[config.mk]
export PLATFORM = ihp-sg13g2
export DESIGN_NAME = player_core
export DESIGN_NICKNAME = d
export VERILOG_FILES = /design/src/rtl/player_core.sv
export SDC_FILE = /design/constraint.sdc
export NUM_CORES = 1
export LEC_CHECK = 0
export BUFFER_PORTS_ARGS = -buffer_cell sg13g2_buf_2
export CORE_AREA = 18 18 169 172
export DETAILED_ROUTE_END_ITERATION = 8
export DIE_AREA = 0 0 187 190
export HOLD_SLACK_MARGIN = 0.03
export PLACE_DENSITY = 0.75
export SYNTH_ARGS = -nofsm -noshare
export SYNTH_HDL_FRONTEND = slang
export SYNTH_SLANG_ARGS = --single-unit
export TNS_END_PERCENT = 5
[constraint.sdc]
create_clock -name clk -period 2.2 [get_ports clk]
set_input_delay 0.11 -clock clk [delete_from_list [all_inputs] [get_ports clk]]
set_output_delay 0.11 -clock clk [all_outputs]
set_load 0.1 [all_outputs]
[src/rtl/player_core.sv]
// Player core: executes move/heal/damage instructions, tracks arena position,
// HP, invulnerability frames and death status for the renderer.
module player_core #(
    parameter int unsigned MOVE_DIV = 250000,
    parameter int unsigned STEP     = 1,
    parameter int unsigned X_MIN    = 220,
    parameter int unsigned X_MAX    = 420,
    parameter int unsigned Y_MIN    = 240,
    parameter int unsigned Y_MAX    = 400,
    parameter int unsigned START_X  = 320,
    parameter int unsigned START_Y  = 320,
    parameter int unsigned MAX_HP   = 100,
    parameter int unsigned IFRAMES  = 50000000
) (
    input  logic        clk,
    input  logic        reset,
    input  logic [15:0] playerInstruction,
    input  logic        isMove,
    input  logic        startDmg,
    output logic [9:0]  posX,
    output logic [9:0]  posY,
    output logic [7:0]  playerHP,
    output logic        isDeath,
    output logic        invuln,
    output logic        dmgAck
);

    localparam logic [3:0]  OpHpy    = 4'd1;
    localparam logic [3:0]  OpDpy    = 4'd2;
    localparam logic [3:0]  OpMov    = 4'd5;
    localparam logic [10:0] XMin     = 11'(X_MIN);
    localparam logic [10:0] XMax     = 11'(X_MAX);
    localparam logic [10:0] YMin     = 11'(Y_MIN);
    localparam logic [10:0] YMax     = 11'(Y_MAX);
    localparam logic [10:0] StepW    = 11'(STEP);
    localparam logic [9:0]  StartX   = 10'(START_X);
    localparam logic [9:0]  StartY   = 10'(START_Y);
    localparam logic [7:0]  MaxHp    = 8'(MAX_HP);
    localparam logic [8:0]  MaxHp9   = 9'(MAX_HP);
    localparam logic [31:0] MoveLast = 32'(MOVE_DIV - 1);
    localparam logic [31:0] IfrLoad  = 32'(IFRAMES);

    typedef enum logic [1:0] {StIdle, StApply, StDone, StWaitLow} state_e;

    state_e      state_q;
    logic [3:0]  op_q;
    logic [7:0]  arg_q;
    logic        ack_q;
    logic [7:0]  hp_q;
    logic [31:0] ifr_q;
    logic        death_q;

    logic [31:0] mv_cnt_q, mv_cnt_d;
    logic [9:0]  x_q, x_d, y_q, y_d;

    logic        move_en;
    logic [10:0] x_ext, y_ext, x_step, y_step;
    logic [8:0]  hp_sum;
    logic [7:0]  hp_heal, hp_hit;
    logic        unused_bits;

    assign move_en = isMove && (playerInstruction[15:12] == OpMov) && !death_q;

    // Candidate position one step ahead, clamped in 11 bits so nothing wraps.
    always_comb begin
        x_ext  = {1'b0, x_q};
        y_ext  = {1'b0, y_q};
        x_step = x_ext;
        y_step = y_ext;
        case (playerInstruction[5:4])
            2'd0: y_step = (y_ext < YMin + StepW) ? YMin : y_ext - StepW;
            2'd1: x_step = (x_ext < XMin + StepW) ? XMin : x_ext - StepW;
            2'd2: y_step = (y_ext + StepW > YMax) ? YMax : y_ext + StepW;
            2'd3: x_step = (x_ext + StepW > XMax) ? XMax : x_ext + StepW;
        endcase
    end

    // Movement prescaler: cleared whenever movement is not qualified.
    always_comb begin
        mv_cnt_d = 32'd0;
        x_d      = x_q;
        y_d      = y_q;
        if (move_en) begin
            if (mv_cnt_q == MoveLast) begin
                x_d = x_step[9:0];
                y_d = y_step[9:0];
            end else begin
                mv_cnt_d = mv_cnt_q + 32'd1;
            end
        end
    end

    // Movement state registers.
    always_ff @(posedge clk) begin
        if (reset) begin
            mv_cnt_q <= 32'd0;
            x_q      <= StartX;
            y_q      <= StartY;
        end else begin
            mv_cnt_q <= mv_cnt_d;
            x_q      <= x_d;
            y_q      <= y_d;
        end
    end

    // Heal saturates at MAX_HP in 9 bits; damage floors at zero.
    always_comb begin
        hp_sum  = {1'b0, hp_q} + {1'b0, arg_q};
        hp_heal = (hp_sum > MaxHp9) ? MaxHp : hp_sum[7:0];
        hp_hit  = (arg_q >= hp_q) ? 8'd0 : hp_q - arg_q;
    end

    // Request FSM with HP, i-frame counter, death flag and ack pulse.
    always_ff @(posedge clk) begin
        if (reset) begin
            state_q <= StIdle;
            op_q    <= 4'd0;
            arg_q   <= 8'd0;
            ack_q   <= 1'b0;
            hp_q    <= MaxHp;
            ifr_q   <= 32'd0;
            death_q <= 1'b0;
        end else begin
            ack_q <= 1'b0;
            if (ifr_q != 32'd0) ifr_q <= ifr_q - 32'd1;
            // HP only reaches zero through damage; death follows a cycle later.
            if (hp_q == 8'd0) death_q <= 1'b1;
            case (state_q)
                StIdle: begin
                    if (startDmg) begin
                        op_q    <= playerInstruction[15:12];
                        arg_q   <= playerInstruction[11:4];
                        state_q <= StApply;
                    end
                end
                StApply: begin
                    if (!death_q) begin
                        if (op_q == OpHpy) begin
                            hp_q <= hp_heal;
                        end else if (op_q == OpDpy && ifr_q == 32'd0) begin
                            hp_q  <= hp_hit;
                            ifr_q <= IfrLoad;
                        end
                    end
                    ack_q   <= 1'b1;
                    state_q <= StDone;
                end
                StDone: state_q <= StWaitLow;
                StWaitLow: begin
                    if (!startDmg) state_q <= StIdle;
                end
                default: state_q <= StIdle;
            endcase
        end
    end

    assign unused_bits = ^{playerInstruction[3:0], x_step[10], y_step[10]};

    assign posX     = x_q;
    assign posY     = y_q;
    assign playerHP = hp_q;
    assign isDeath  = death_q;
    assign invuln   = (ifr_q != 32'd0);
    assign dmgAck   = ack_q;

endmodule

==> results of run 1 <==
[state kept, by name (all words and copies together) (netlist names)]
signal,flops
arg_q,8
dmgAck,1
ifr_q,32
isDeath,1
mv_cnt_q,32
op_q,4
playerHP,8
posX,10
posY,10
state_q,2
[stage by stage]
stage	setup slack, ps	area, um2
detailed placement	218	13300
finish	176	14400
global placement	241	13300
floorplan	-153	13100
global route	32.0	14400
CTS	194	14400
[report_power, final]
part | internal (mW) | switching, mW | total, mW
combinational | 0.411 | 0.513 | 0.924
clock | 1.15 | 0.580 | 1.73
sequential | 2.98 | 0.120 | 3.10
total | 4.55 | 1.21 | 5.76
[routing by layer]
metal	vias up	share of wire	routed length [um]
Metal4	0	0.021	445
Metal2	2676	0.54	11500
Metal1	3253	-	-
Metal3	103	0.44	9230
Metal5	-	0	0
[worst max-delay path: stages, from the launching register on]
cell and delay (ps):
dfrbpq_1 230, and4_1 220, and4_1 230, and4_1 200
and2_1 160, nand3_1 210, nor4_1 330, nand3_1 160
xor2_1 120, nor2_1 50
[Yosys cell counts (all sizes together), types with 14 or more instances]
cell type	number	share of area
a21oi	63	0.046
a221oi	14	0.016
a22oi	21	0.018
and2	14	0.010
buf	78	0.050
dfrbpq	108	0.43
inv	30	0.013
nand2	87	0.052
nand2b	28	0.021
nand3	32	0.024
nand4	22	0.019
nor2	101	0.060
nor2b	22	0.016
nor3	37	0.028
nor4	16	0.016
o21ai	65	0.048
or2	16	0.012
xnor2	33	0.039
xor2	30	0.035
[worst paths after layout]
path,startpoint,endpoint,cells after the start
min,ifr_q[0],ifr_q[0],1
min reg2reg,ifr_q[0],ifr_q[0],1
max,mv_cnt_q[1],mv_cnt_q[26],9
max reg2reg,mv_cnt_q[1],mv_cnt_q[26],9
[cells by family (layout without fill, tap and decap cells)]
| family | count (synthesis) | in the layout | synth area share |
|---|---|---|---|
| other cells | 1 | 108 | 0.000589 |
| buf+inv | 108 | 179 | 0.0630 |
| xor+xnor | 63 | 63 | 0.0742 |
| compound gates | 175 | 175 | 0.142 |
| mux | 2 | 2 | 0.00294 |
| simple gates | 404 | 404 | 0.288 |
| flops | 108 | 108 | 0.429 |
[layout make-up]
class                           count  share of cell area
Tie cell                          108              0.0543
Clock inverter                      4             0.00151
Sequential cell                   108               0.367
Timing Repair Buffer              117              0.0747
Multi-Input combinational cell    644               0.434
Clock buffer                       28              0.0575
Inverter                           30              0.0114
[what timing repair did]
item / in CTS / in global routing
hold buffers: 14 / 0
endpoints found under the setup margin: 0 / 3
endpoints found under the hold margin: 17 / 0
resized for setup: 0 / 1
==> impl_metrics.yaml, run 1 <==
route:
  first_iter_violations: 343
  drtAntennaViolNets: 0
  avgRoutedWirePerCell_um: 20.4
  drc: 0
  dr.pass1.iters: 4
  vias_per_cell: 5.81
  vias: 6032
  wirelength_um: 21200
timing:
  fmax_ghz: 0.494
  finalCritPeriodShare: 0.920
  fin_crit_ps: 2020
  tightestPinTransition_ps: 386
  skew_ps: 4.07
  relSlewSlack: 0.846
  whs_ps: 279
  hold_viol: 0
  fin_setup_tns_ps: 0
  final_max_slew_viol_count: 0
  finalSetupViolations: 0
  rsz0062_at_grt: "false"
  drv_fanout: 1
synthesis:
  synth.avg_cell_area_um2: 14.3
  yosysSeqAreaShare: 0.429
  syn_area_um2: 12300
  yosys_warnings: 1
  synthDistinctLibCells: 35
  ys_ff_latch: 108
  postSynthCellCount: 861
  synth_flop_cell: "dfrbpq_1"
cells_and_area:
  finalNonFillerCells: 1039
  syn_to_final_growth_pct: 17.1
  regArea_um2: 5290
  fin_nets: 1046
  final_common_cell: "tiehi"
  final_util: 0.633
  multi_input_area_um2: 6260
  fill_cells: 1224
  final_cell_mix: "tiehi, dfrbpq_1, nor2_1, nand2_1, buf_1"
  diodes: 0
  drive_gt1_frac: 0.0703
floorplan:
  die_y_um: 190
  io_pins: 51
  rows: 40
  tap_cells: 0
  start_util: 0.541
  die-area_um2: 35500
  die_w_um: 187
  core_area_um2: 22800
critical_path:
  reg2reg_slack_ps: 180
  crit_fanout: 5
  worstSetupStartpointType: "flip-flop"
  required_ps: 2380
  cp.arrival_ps: 2210
  cp-end-kind: "flip-flop"
  critPathKind: "flip-flop to flip-flop"
global_routing:
  antenna_found_initial: 0
  track_usage: 0.0818
  busiest_layer: "Metal2"
  use_metal2: 0.205
  grt_pass1_wl_um: 34800
  gr-usage-metal3: 0.130
  grt_pass1_vias: 5854
  grt.overflow.total: 0
  use_metal4: 0
  grt_max_degree: 17
clock_tree:
  clock_path_buffers: 2
  cts.sinks: 108
  clk_latency_ps: 300
  numCtsBuffers: 17
  htree_levels: 4
  clk_pin_slew_worst_paths_ps: 30
  cts-root-buf: "buf_8"
  cts_tree: "done"
  cts_setup_buffers: 0
placement:
  place.gp.congestion: 0.489
  dp.cells: 993
  hpwlAfterDp_um: 15800
  io_buffers: 46
min_path:
  hold_path_class: "flip-flop to flip-flop"
power_and_ir_drop:
  power_mw: 5.76
  powerDensity_nw_per_um2: 399
  ir_drop_v: 0.00596
  p_leak_nw: 585
status:
  outcome: "complete, but fails checks"
  violations: "max-fanout violations"
job:
  cap_violations: 0
No activity file was read; power rests on OpenSTA's default activity.
==> run 2, diff against run 1 <==
--- a/config.mk
+++ b/config.mk
@@ -6,9 +6,9 @@
 export NUM_CORES = 1
 export LEC_CHECK = 0
 export BUFFER_PORTS_ARGS = -buffer_cell sg13g2_buf_2
-export CORE_AREA = 18 18 169 172
+export CORE_AREA = 18 18 192 152
 export DETAILED_ROUTE_END_ITERATION = 8
-export DIE_AREA = 0 0 187 190
+export DIE_AREA = 0 0 210 170
 export HOLD_SLACK_MARGIN = 0.03
 export PLACE_DENSITY = 0.75
 export SYNTH_ARGS = -nofsm -noshare
==> impl_metrics.yaml, run 2 (synthesis results as in run 1) <==
critical_path:
  cp-end-kind: "flip-flop"
  critPathKind: "flip-flop to flip-flop"
  r2r-start: "arg_q[0]"
  required_ps: 2370
  reg2reg_to: "playerHP[4]"
  crit_fanout: 7
  worstSetupStartpointType: "flip-flop"
  reg2reg_depth: 9
  reg2reg_slack_ps: 160
  cp.arrival_ps: 2210
clock_tree:
  cts_setup_buffers: 0
  htree_levels: 4
  cts.sinks: 108
  cts_resized: 0
  cts-root-buf: "buf_8"
  clk_pin_slew_worst_paths_ps: 30
  clk_latency_ps: 290
  numCtsBuffers: 17
  clock_path_buffers: 2
  cts_tree: "done"
route:
  vias_per_cell: 5.83
  wl_metal3_um: 9770
  vias: 6054
  drt-metal2-wl_um: 11200
  wl_metal4_um: 745
  dr.pass1.iters: 4
  wirelength_um: 21700
  avgRoutedWirePerCell_um: 20.9
  first_iter_violations: 323
  drtAntennaViolNets: 0
  drc: 0
placement:
  io_buffers: 46
  dp.cells: 996
  place.gp.congestion: 0.492
  place_area_um2: 13300
  hpwlAfterDp_um: 16400
  place_ws_ps: 263
floorplan:
  die_y_um: 170
  start_util: 0.536
  core_area_um2: 23000
  rows: 35
  die-area_um2: 35700
  die_w_um: 210
  tap_cells: 0
  io_pins: 51
power_and_ir_drop:
  p_sw_frac: 0.212
  p_leak_nw: 604
  powerDensity_nw_per_um2: 400
  ir_drop_v: 0.00985
  pwr-share-seq: 0.540
  p_clk_frac: 0.299
  power_mw: 5.75
  netSwitchingPower_mw: 1.22
  p_int_mw: 4.53
  p_comb_frac: 0.160
timing:
  final_max_slew_viol_count: 0
  rsz0062_at_grt: "false"
  relSlewSlack: 0.796
  fin_crit_ps: 2040
  finalCritPeriodShare: 0.929
  fin_setup_tns_ps: 0
  whs_ps: 56.2
  fmax_ghz: 0.489
  finalSetupViolations: 0
  skew_ps: 4.33
  tightestPinTransition_ps: 512
  drv_fanout: 1
  hold_viol: 0
  setup_ws_ps: 156
cells_and_area:
  reg.largest.list: "ifr_q: 32 flops, mv_cnt_q: 32 flops"
  final_common_cell: "tiehi"
  finalNonFillerCells: 1039
  final_util: 0.625
  fin_nets: 1046
  diodes: 0
  stdcell_area_um2: 14400
  final_cell_mix: "tiehi, dfrbpq_1, nor2_1, nand2_1, buf_1"
  drive_gt1_frac: 0.0703
  syn_to_final_growth_pct: 16.7
global_routing:
  track_usage: 0.0830
  grt_pass1_wl_um: 35700
  antenna_found_initial: 0
  grt_max_degree: 17
  grt.overflow.total: 0
  grt_pass1_vias: 6025
min_path:
  hold_path_class: "input port to flip-flop"
  hp-start: "playerInstruction[4]"
  worstHoldEndpoint: "arg_q[0]"
  hold_depth: 3
status:
  outcome: "complete, but fails checks"
  violations: "max-fanout violations"
job:
  cap_violations: 0
## run 2: worst max path at each step
stage	cells past startpoint	slack, ps	endpoint	from
5_1_grt	9	10	playerHP[1]	arg_q[0]
2_1_floorplan	11	-150	ifr_q[24]	ifr_q[1]
3_5_place_dp	10	260	playerHP[1]	ifr_q[1]
4_1_cts	7	200	invuln	ifr_q[1]
3_3_place_gp	9	300	playerHP[1]	arg_q[0]
6_report	9	160	playerHP[4]	arg_q[0]
## run 2: area by class of cell
type / instances / area, um2
clock buffers: 28 / 829
fillers: 1224 / 8610
tie cells: 108 / 784
inverters: 30 / 165
clock inverters: 4 / 21.8
multi-input cells: 644 / 6250
repair buffers: 117 / 1040
flip-flops and latches: 108 / 5290
## run 2: metal layers
metal | share of wire | global-route usage | up-vias
Metal1 | - | - | 3259
Metal2 | 0.51 | 0.206 | 2642
Metal3 | 0.45 | 0.134 | 151
Metal4 | 0.034 | 0.000889 | 2
Metal5 | 0.0010 | 0 | -
## run 2: critical path, stage by stage, from the launching register on
cell and delay (ps):
dfrbpq_1 260, a22oi_1 220, o21ai_1 310, or4_1 150
nand4_1 220, a22oi_1 220, a21o_1 230, a22oi_1 110
o21ai_1 110, a21oi_1 90
## run 2: repair_timing
action | 4_1_cts | 5_1_grt
endpoints found under the hold margin | 11 | 0
endpoints found under the setup margin | 0 | 0
hold buffers | 11 | 0
## run 2: power by group through the flow
| stage | registers [mW] | clock network [mW] | logic (mW) |
|---|---|---|---|
| global route | 3.13 | 1.85 | 1.03 |
| floorplan | 2.96 | 0 | 0.593 |
| CTS | 3.11 | 1.77 | 0.918 |
| finish | 3.11 | 1.72 | 0.922 |
| global placement | 3.12 | 0 | 0.876 |
| detailed placement | 3.13 | 0 | 0.899 |
==> run 3, diff against run 2 <==
--- a/config.mk
+++ b/config.mk
@@ -6,9 +6,9 @@
 export NUM_CORES = 1
 export LEC_CHECK = 0
 export BUFFER_PORTS_ARGS = -buffer_cell sg13g2_buf_2
-export CORE_AREA = 18 18 192 152
+export CORE_AREA = 20 20 194 154
 export DETAILED_ROUTE_END_ITERATION = 8
-export DIE_AREA = 0 0 210 170
+export DIE_AREA = 0 0 214 174
 export HOLD_SLACK_MARGIN = 0.03
 export PLACE_DENSITY = 0.75
 export SYNTH_ARGS = -nofsm -noshare
==> impl_metrics.yaml, run 3 (synthesis results as in run 1) <==
status:
  outcome: "complete, but fails checks"
  violations: "max-fanout violations"
cells_and_area:
  diodes: 0
  final_util: 0.643
  drive_gt1_frac: 0.0676
  reg.largest.list: "ifr_q: 32 flops, mv_cnt_q: 32 flops"
  final_cell_mix: "tiehi, dfrbpq_1, nor2_1, nand2_1, buf_1"
  final_common_cell: "tiehi"
  syn_to_final_growth_pct: 16.5
  fin_nets: 1043
  stdcell_area_um2: 14400
  finalNonFillerCells: 1036
clock_tree:
  cts-root-buf: "buf_8"
  htree_levels: 4
  cts_hold_buffers: 11
  clk_latency_ps: 300
  cts_tree: "done"
  cts.sinks: 108
  clock_path_buffers: 2
  numCtsBuffers: 17
  cts_setup_buffers: 0
  clk_pin_slew_worst_paths_ps: 30
  cts_resized: 0
placement:
  io_buffers: 46
  place_area_um2: 13300
  hpwlAfterDp_um: 16500
  dp.cells: 993
  place.gp.congestion: 0.498
floorplan:
  tap_cells: 0
  start_util: 0.552
  io_pins: 51
  core_area_um2: 22300
  rows: 34
  die-area_um2: 37200
  die_w_um: 214
  die_y_um: 174
route:
  drtAntennaViolNets: 0
  vias: 6027
  first_iter_violations: 287
  drc: 0
  dr.pass1.iters: 4
  drt-metal2-wl_um: 11200
  vias_per_cell: 5.82
  wl_metal4_um: 660
  wirelength_um: 21800
  avgRoutedWirePerCell_um: 21.1
  wl_metal3_um: 10000
global_routing:
  grt_max_degree: 17
  antenna_found_initial: 0
  grt_pass1_wl_um: 36400
  track_usage: 0.0803
  grt_pass1_vias: 6128
  grt.overflow.total: 0
power_and_ir_drop:
  ir_drop_v: 0.00936
  p_leak_nw: 564
  powerDensity_nw_per_um2: 400
timing:
  relSlewSlack: 0.861
  tightestPinTransition_ps: 350
  hold_viol: 0
  rsz0062_at_grt: "false"
  finalSetupViolations: 0
  skew_ps: 7.55
  fmax_ghz: 0.501
  final_max_slew_viol_count: 0
  fin_crit_ps: 2000
  drv_fanout: 1
  finalCritPeriodShare: 0.907
min_path:
  hold_path_class: "input port to flip-flop"
critical_path:
  cp-end-kind: "flip-flop"
  required_ps: 2370
  worstSetupStartpointType: "flip-flop"
  critPathKind: "flip-flop to flip-flop"
  cp.arrival_ps: 2160
  crit_fanout: 8
job:
  cap_violations: 0
## run 3: cell count changes in the layout (fill, tap and decap cells not counted)
cell	change
buf_2	-3
## run 3: layer usage
metal / global-route usage / vias up / share of wire
Metal5: 0 / - / 0
Metal4: 0.00106 / 0 / 0.030
Metal3: 0.135 / 142 / 0.46
Metal2: 0.190 / 2643 / 0.51
Metal1: - / 3242 / -
## run 3: cell type report
cell class / instances / area (um2)
clock buffers: 28 / 829
clock inverters: 4 / 21.8
inverters: 30 / 165
fillers: 1171 / 7980
multi-input cells: 644 / 6250
repair buffers: 114 / 1010
tie cells: 108 / 784
flip-flops and latches: 108 / 5290
## run 3: power breakdown
group / switching (mW) / total, mW / internal (mW)
Clock: 0.575 / 1.73 / 1.15
Sequential: 0.120 / 3.10 / 2.98
Combinational: 0.511 / 0.907 / 0.396
Total: 1.21 / 5.74 / 4.53
## run 3: metrics by stage
step / power [mW] / hold slack [ps] / worst slack (ps) / setup TNS [ps]
after global routing: 5.97 / 35.9 / 16.0 / 0
final: 5.74 / 48.9 / 204 / 0
after floorplan: 3.55 / 216 / -153 / -3730
after CTS: 5.77 / 30.2 / 213 / 0
after global placement: 3.99 / 274 / 291 / 0
after detailed placement: 4.02 / 274 / 265 / 0
## run 3: critical path, cell delays in order, from the launching register on
cell and delay [ps]:
dfrbpq_1 240, buf_1 190, nor2b_1 180, a221oi_1 70, or2_1 210, nand4_1 90, nand4_1 210, o21ai_1 100
buf_1 210, buf_1 130, a21oi_1 70, o21ai_1 100, nand3b_1 90
## run 3: final timing paths
path                                            from          end  slack [ps]  cells past startpoint
worst max register to register              arg_q[1]  playerHP[6]         200                     12
worst max-delay path                        arg_q[1]  playerHP[6]         200                     12
worst min register to register              ifr_q[0]     ifr_q[0]         280                      1
worst min-delay path            playerInstruction[5]     arg_q[1]          50                      3
